--- config.mk ---
export PLATFORM = asap7
export DESIGN_NAME = tdm_slot_timer
export DESIGN_NICKNAME = d
export VERILOG_FILES = /design/src/rtl/tdm_pkg.sv /design/src/rtl/tdm_slot_prescaler.sv /design/src/rtl/tdm_slot_timer.sv
export SDC_FILE = /design/constraint.sdc
export NUM_CORES = 1
export LEC_CHECK = 0
export BUFFER_PORTS_ARGS = -buffer_cell BUFx2_ASAP7_75t_R
export CORE_ASPECT_RATIO = 0.7
export CORE_UTILIZATION = 45
export CORNER = BC
export CTS_BUF_LIST = BUFx4_ASAP7_75t_R BUFx8_ASAP7_75t_R
export DETAILED_ROUTE_END_ITERATION = 12
export PLACE_DENSITY_LB_ADDON = 0.3
export SLEW_MARGIN = 20
export SYNTH_ARGS = -nofsm -noshare
export SYNTH_HDL_FRONTEND = slang
export SYNTH_SLANG_ARGS = --single-unit
--- constraint.sdc ---
# times in ps, capacitances in fF
create_clock -name SYS_CLK -period 465 [get_ports SYS_CLK]
set_input_delay 23.25 -clock SYS_CLK [delete_from_list [all_inputs] [get_ports SYS_CLK]]
set_output_delay 23.25 -clock SYS_CLK [all_outputs]
set_load 10 [all_outputs]
--- src/rtl/tdm_pkg.sv ---
// Shared types and defaults for the TDM slot timer.
//   TDM_TIME_W / TDM_SLOT_W : default widths of the slot index and slot-select fields
//   slot_cfg_t              : one TX/RX slot configuration (active or pending)
//   tdm_state_t             : frame timer state
//   slot_hit()              : true when an enabled slot select matches the current slot
package tdm_pkg;

  localparam int TDM_TIME_W = 7;
  localparam int TDM_SLOT_W = 8;

  typedef struct packed {
    logic [TDM_SLOT_W-1:0] tx_slot;
    logic [TDM_SLOT_W-1:0] rx_slot;
    logic                  tx_en;
    logic                  rx_en;
  } slot_cfg_t;

  typedef enum logic {
    TDM_IDLE = 1'b0,
    TDM_RUN  = 1'b1
  } tdm_state_t;

  // The slot index is zero-extended by the caller, so a select value beyond
  // the last slot of the frame simply never matches.
  function automatic logic slot_hit(input logic                  en,
                                    input logic [TDM_SLOT_W-1:0] slot,
                                    input logic [TDM_SLOT_W-1:0] slot_time);
    return en && (slot == slot_time);
  endfunction

endpackage

--- src/rtl/tdm_slot_prescaler.sv ---
// Divide-by-CYCLES_PER_SLOT counter that paces the slot index.
//   SYS_CLK : clock
//   RST     : asynchronous active-high reset
//   CLEAR   : synchronous clear, holds the count at 0
//   TC      : high while the count sits on its terminal value (CYCLES_PER_SLOT-1)
module tdm_slot_prescaler #(
  parameter int CYCLES_PER_SLOT = 16
) (
  input  logic SYS_CLK,
  input  logic RST,
  input  logic CLEAR,
  output logic TC
);

  localparam int CNT_W = $clog2(CYCLES_PER_SLOT);
  localparam logic [CNT_W-1:0] LAST = CNT_W'(CYCLES_PER_SLOT - 1);

  logic [CNT_W-1:0] count_q;

  assign TC = (count_q == LAST);

  always_ff @(posedge SYS_CLK or posedge RST) begin
    if (RST) begin
      count_q <= '0;
    end else if (CLEAR || TC) begin
      count_q <= '0;
    end else begin
      count_q <= count_q + 1'b1;
    end
  end

endmodule

--- src/rtl/tdm_slot_timer.sv ---
// Master TDM frame timer.
// Produces the slot index TIME, the active TX/RX slot configuration for the
// gated-clock generator, slot/frame start pulses and registered per-slot clock
// enables. New slot configurations arrive over a valid/ready port and are only
// applied on frame boundaries (or straight away while idle).
//   SYS_CLK, RST                 : clock, asynchronous active-high reset
//   ENABLE                       : 1 runs the frame timer, 0 holds it idle
//   CFG_VALID/CFG_READY          : configuration handshake
//   CFG_TX_SLOT/CFG_RX_SLOT      : requested slot selects
//   CFG_TXSLOT_EN/CFG_RXSLOT_EN  : requested slot enables
//   TIME                         : current slot index
//   TX_SLOT/RX_SLOT/TXSLOT_EN/RXSLOT_EN : active configuration
//   SLOT_START/FRAME_START       : first cycle of every slot / of slot 0
//   TX_CE/RX_CE                  : high for every cycle of the active TX/RX slot
// SLOT_W must match tdm_pkg::TDM_SLOT_W, which sizes the configuration struct.
module tdm_slot_timer
  import tdm_pkg::*;
#(
  parameter int TIME_W          = TDM_TIME_W,
  parameter int SLOT_W          = TDM_SLOT_W,
  parameter int NUM_SLOTS       = 128,
  parameter int CYCLES_PER_SLOT = 16
) (
  input  logic              SYS_CLK,
  input  logic              RST,
  input  logic              ENABLE,
  input  logic              CFG_VALID,
  output logic              CFG_READY,
  input  logic [SLOT_W-1:0] CFG_TX_SLOT,
  input  logic [SLOT_W-1:0] CFG_RX_SLOT,
  input  logic              CFG_TXSLOT_EN,
  input  logic              CFG_RXSLOT_EN,
  output logic [TIME_W-1:0] TIME,
  output logic [SLOT_W-1:0] TX_SLOT,
  output logic [SLOT_W-1:0] RX_SLOT,
  output logic              TXSLOT_EN,
  output logic              RXSLOT_EN,
  output logic              SLOT_START,
  output logic              FRAME_START,
  output logic              TX_CE,
  output logic              RX_CE
);

  localparam logic [TIME_W-1:0] LAST_SLOT = TIME_W'(NUM_SLOTS - 1);

  tdm_state_t        state_q, state_d;
  logic [TIME_W-1:0] time_q, time_d;
  slot_cfg_t         active_q, active_d;
  slot_cfg_t         pend_q, pend_d;
  logic              pend_v_q, pend_v_d;
  logic              slot_start_q, slot_start_d;
  logic              frame_start_q, frame_start_d;
  logic              tx_ce_q, tx_ce_d;
  logic              rx_ce_q, rx_ce_d;

  logic              running;
  logic              presc_clear;
  logic              presc_tc;
  logic              boundary;
  logic              xfer;
  slot_cfg_t         cfg_in;

  // The prescaler only advances while the timer runs and stays enabled, so it
  // reads 0 on the first RUN cycle after IDLE.
  assign running     = (state_q == TDM_RUN);
  assign presc_clear = !(running && ENABLE);

  tdm_slot_prescaler #(
    .CYCLES_PER_SLOT(CYCLES_PER_SLOT)
  ) u_prescaler (
    .SYS_CLK(SYS_CLK),
    .RST    (RST),
    .CLEAR  (presc_clear),
    .TC     (presc_tc)
  );

  assign xfer   = CFG_VALID && !pend_v_q;
  assign cfg_in = '{tx_slot: CFG_TX_SLOT, rx_slot: CFG_RX_SLOT,
                    tx_en: CFG_TXSLOT_EN, rx_en: CFG_RXSLOT_EN};

  // Everything below computes the values the registers take at the next edge,
  // so pulses and clock enables come out registered and aligned with TIME.
  always_comb begin
    // NOTE: every signal driven here gets a default first, so no path can
    // leave one unassigned and infer a latch.
    state_d       = state_q;
    time_d        = '0;
    active_d      = active_q;
    pend_d        = pend_q;
    pend_v_d      = pend_v_q;
    slot_start_d  = 1'b0;
    frame_start_d = 1'b0;
    boundary      = 1'b0;

    case (state_q)
      TDM_IDLE: if (ENABLE)  state_d = TDM_RUN;
      TDM_RUN:  if (!ENABLE) state_d = TDM_IDLE;
      default:               state_d = TDM_IDLE;
    endcase

    if (running && ENABLE) begin
      if (presc_tc) time_d = (time_q == LAST_SLOT) ? '0 : time_q + 1'b1;
      else          time_d = time_q;
    end

    // Next cycle is a slot start either on RUN entry or after terminal count.
    slot_start_d  = (state_d == TDM_RUN) && (!running || presc_tc);
    frame_start_d = slot_start_d && (time_d == '0);

    // A configuration may only become active where no slot is in progress:
    // the first cycle of a frame, or any IDLE cycle.
    boundary = (state_d == TDM_IDLE) || frame_start_d;

    if (xfer && boundary) begin
      active_d = cfg_in;
    end else if (xfer) begin
      pend_d   = cfg_in;
      pend_v_d = 1'b1;
    end else if (pend_v_q && boundary) begin
      active_d = pend_q;
      pend_v_d = 1'b0;
    end

    tx_ce_d = (state_d == TDM_RUN) &&
              slot_hit(active_d.tx_en, active_d.tx_slot, TDM_SLOT_W'(time_d));
    rx_ce_d = (state_d == TDM_RUN) &&
              slot_hit(active_d.rx_en, active_d.rx_slot, TDM_SLOT_W'(time_d));
  end

  always_ff @(posedge SYS_CLK or posedge RST) begin
    if (RST) begin
      // NOTE: the pending shadow is cleared along with the active config so a
      // half-finished handshake cannot surface after reset.
      state_q       <= TDM_IDLE;
      time_q        <= '0;
      active_q      <= '0;
      pend_q        <= '0;
      pend_v_q      <= 1'b0;
      slot_start_q  <= 1'b0;
      frame_start_q <= 1'b0;
      tx_ce_q       <= 1'b0;
      rx_ce_q       <= 1'b0;
    end else begin
      // NOTE: non-blocking assignments make every register update from the
      // values of the previous cycle, independent of statement order.
      state_q       <= state_d;
      time_q        <= time_d;
      active_q      <= active_d;
      pend_q        <= pend_d;
      pend_v_q      <= pend_v_d;
      slot_start_q  <= slot_start_d;
      frame_start_q <= frame_start_d;
      tx_ce_q       <= tx_ce_d;
      rx_ce_q       <= rx_ce_d;
    end
  end

  assign CFG_READY   = !pend_v_q;
  assign TIME        = time_q;
  assign TX_SLOT     = active_q.tx_slot;
  assign RX_SLOT     = active_q.rx_slot;
  assign TXSLOT_EN   = active_q.tx_en;
  assign RXSLOT_EN   = active_q.rx_en;
  assign SLOT_START  = slot_start_q;
  assign FRAME_START = frame_start_q;
  assign TX_CE       = tx_ce_q;
  assign RX_CE       = rx_ce_q;

endmodule

==> flow_metrics.tcl <==
set metrics [dict create \
    drt-initial-drc-count 60 \
    hold_buffers 21 \
    h-tree-depth 2 \
    yosysWarnings 1 \
    worstSetupPathType "register to register" \
    clock_sinks 53 \
    ys_ff_latch 53 \
    critPathArrivalTime_ps 387 \
    synthSimpleGateAreaFrac 0.196 \
    finalCritPeriodShare 0.761 \
    fmax_mhz 2830 \
    yosysSeqAreaShare 0.470 \
    syn_avg_cell_area_um2 0.153 \
    design.core.area_um2 90.9 \
    dr.pass1.iters 4 \
    netlist_instances 280 \
    via_per_inst 6.65 \
    wire_per_inst_um 1.92 \
    finalHoldViolCount 0 \
    fin_cells 454 \
    finalCriticalPeriod_ps 354 \
    fill_cells 512 \
    ys_types 40 \
    cts_setup_buffers 0 \
    clock-root-buffer "BUFx4" \
    drcViolationCount 0 \
    fin_area_um2 51.0 \
    ioPinCount 52 \
    drive_above_1_share 0.366 \
    drt-total-wl_um 873 \
    cp.required_ps 498 \
    layout_common_cells "72 x BUFx2, 53 x DFFASRHQNx1, 53 x TIEHIx1, 40 x INVx1, 38 x NAND2x1" \
    num_vias 3018 \
    rsz0062_at_grt "no" \
    setup_ws_ps 111 \
    die_height_um 10.2 \
    post-dp-hpwl_um 655 \
    port_buffers 51 \
    synth-xor-area-share 0.0669 \
    drv_slew 0 \
    synth_compound_area_frac 0.182 \
    end_kind "register" \
    dp.cells 425 \
    synth_area_um2 42.7 \
    status "completed" \
    grt_overflow 0 \
    start_kind "register" \
    dp_slack_ps 116 \
    power_mw 0.417 \
    initial_core_util 0.470 \
    slew_headroom 0.602 \
    cts_buffers 5 \
    drv_cap 0 \
    nets 417 \
    setup_tns_ps 0 \
    first_global_vias 2690 \
    ir_drop_mv 2.12 \
    diodes 0 \
    final_util 0.561 \
    cts.repair.resized 0 \
    p_leak_nw 24.8 \
    finClkSkew_ps 3.16 \
    place.gp.congestion 0.541 \
    synthAdderAreaFrac 0 \
    grt_max_degree 43 \
    placed_cell_area_um2 48.7 \
    synth_comb_area_leader "simple AND/OR/NAND/NOR gates" \
    grt_pass1_wl_um 1370 \
    layout_commonest_cell "BUFx2" \
    grt_usage 0.0800 \
    whs_ps 1.86 \
    dieArea_um2 138 \
    syn_to_final_growth_pct 19.5 \
    cp_max_fo 19 \
    clk_latency_ps 46 \
    hold_path_class "input pin to asynchronous set/reset pin" \
    power_density_nw_per_um2 8170 \
    antenna_left 0 \
    setup_viol 0 \
    clk_pin_slew_ps 24 \
    cts_tree "done" \
    fp.dieW_um 13.6 \
    worstMarginPinSlew_ps 127 \
    clockBufferDepth 2 \
    rows 29 \
]
kinds of logic after synthesis:
kind of cell	Yosys count
and+or+nand+nor	86
AOI/OAI and AO/OA	65
buffers and inverters	58
DFF	53
xor gates and xnor gates	17
other	1
worst max-delay path, stage by stage, from the launching register on:
cell and delay, ps:
DFFASRHQNx1 57, OR5x1 59, OR4x1 57, AOI21x1 57
AO22x2 36, XOR2x1 16, AND4x1 24, AND5x2 29
where the power goes:
| part | total (mW) | internal (mW) | leakage, nW | switching (mW) |
|---|---|---|---|---|
| sequential | 0.175 | 0.161 | 6.09 | 0.0140 |
| combinational | 0.152 | 0.0628 | 18.1 | 0.0891 |
| clock | 0.0894 | 0.0300 | 0.560 | 0.0594 |
| total | 0.417 | 0.254 | 24.8 | 0.163 |
sequential cells by signal (all words and copies together) (netlist names), 4 cells and up:
register,flops
TX_SLOT,8
TIME,7
u_prescaler.count_q,4
pend_q,18
RX_SLOT,8
cells in the mapped netlist (all sizes together):
cell type  count  area share
AND2           5       0.010
OA21          23       0.055
OR3           17       0.037
AO31           1      0.0055
AND3           9       0.018
NAND3          1      0.0038
INV           40       0.041
OA211          3      0.0082
BUF           18       0.043
OR2            4      0.0096
OR4            3      0.0075
AOI211         1      0.0041
AO21           4      0.0085
NOR2           2      0.0041
OAI21          6       0.016
AND4           3      0.0072
DFFASRHQN     53        0.47
NAND2         38       0.078
XNOR2         12       0.047
OR5            1      0.0027
TIEHI          1      0.0010
AO22          13       0.044
AND5           2       0.014
XOR2           5       0.020
NOR3           1      0.0038
AO32           9       0.025
AOI21          4       0.011
AOI221         1      0.0048
final timing paths:
check,startpoint,cells after the start,end,slack [ps]
max reg2reg,u_prescaler.count_q[0]$_DFF_PP0_,7,RX_CE$_DFF_PP0_,111
min reg2reg,pend_q[7]$_DFFE_PP0P_,2,pend_q[7]$_DFFE_PP0P_,49
max,u_prescaler.count_q[0]$_DFF_PP0_,7,RX_CE$_DFF_PP0_,111
min,RST,3,RXSLOT_EN$_DFF_PP0_,2
min in group SYS_CLK,CFG_TX_SLOT[7],4,TX_SLOT[7]$_DFF_PP0_,2
max in group asynchronous,RST,4,pend_q[14]$_DFFE_PP0P_,381
area by class of cell:
cell class	instances	area [um2]	area share
multi-input cells	168	19.0	0.372
inverters	40	1.75	0.0343
clock inverters	3	0.248	0.00486
repair buffers	74	5.42	0.106
clock buffers	5	0.510	0.0100
well taps	58	1.69	0.0331
flip-flops and latches	53	20.1	0.394
tie cells	53	2.32	0.0454
per-layer routing:
metal | up-vias | global-route usage | wire [um]
M6 | 0 | 0 | 0
M3 | 220 | 0.139 | 377
M7 | - | 0 | 0
M4 | 27 | 0.0318 | 120
M5 | 0 | 0.0229 | 30
M2 | 1673 | 0.202 | 344
M1 | 1098 | - | -
No activity file was read; power rests on OpenSTA's default activity.
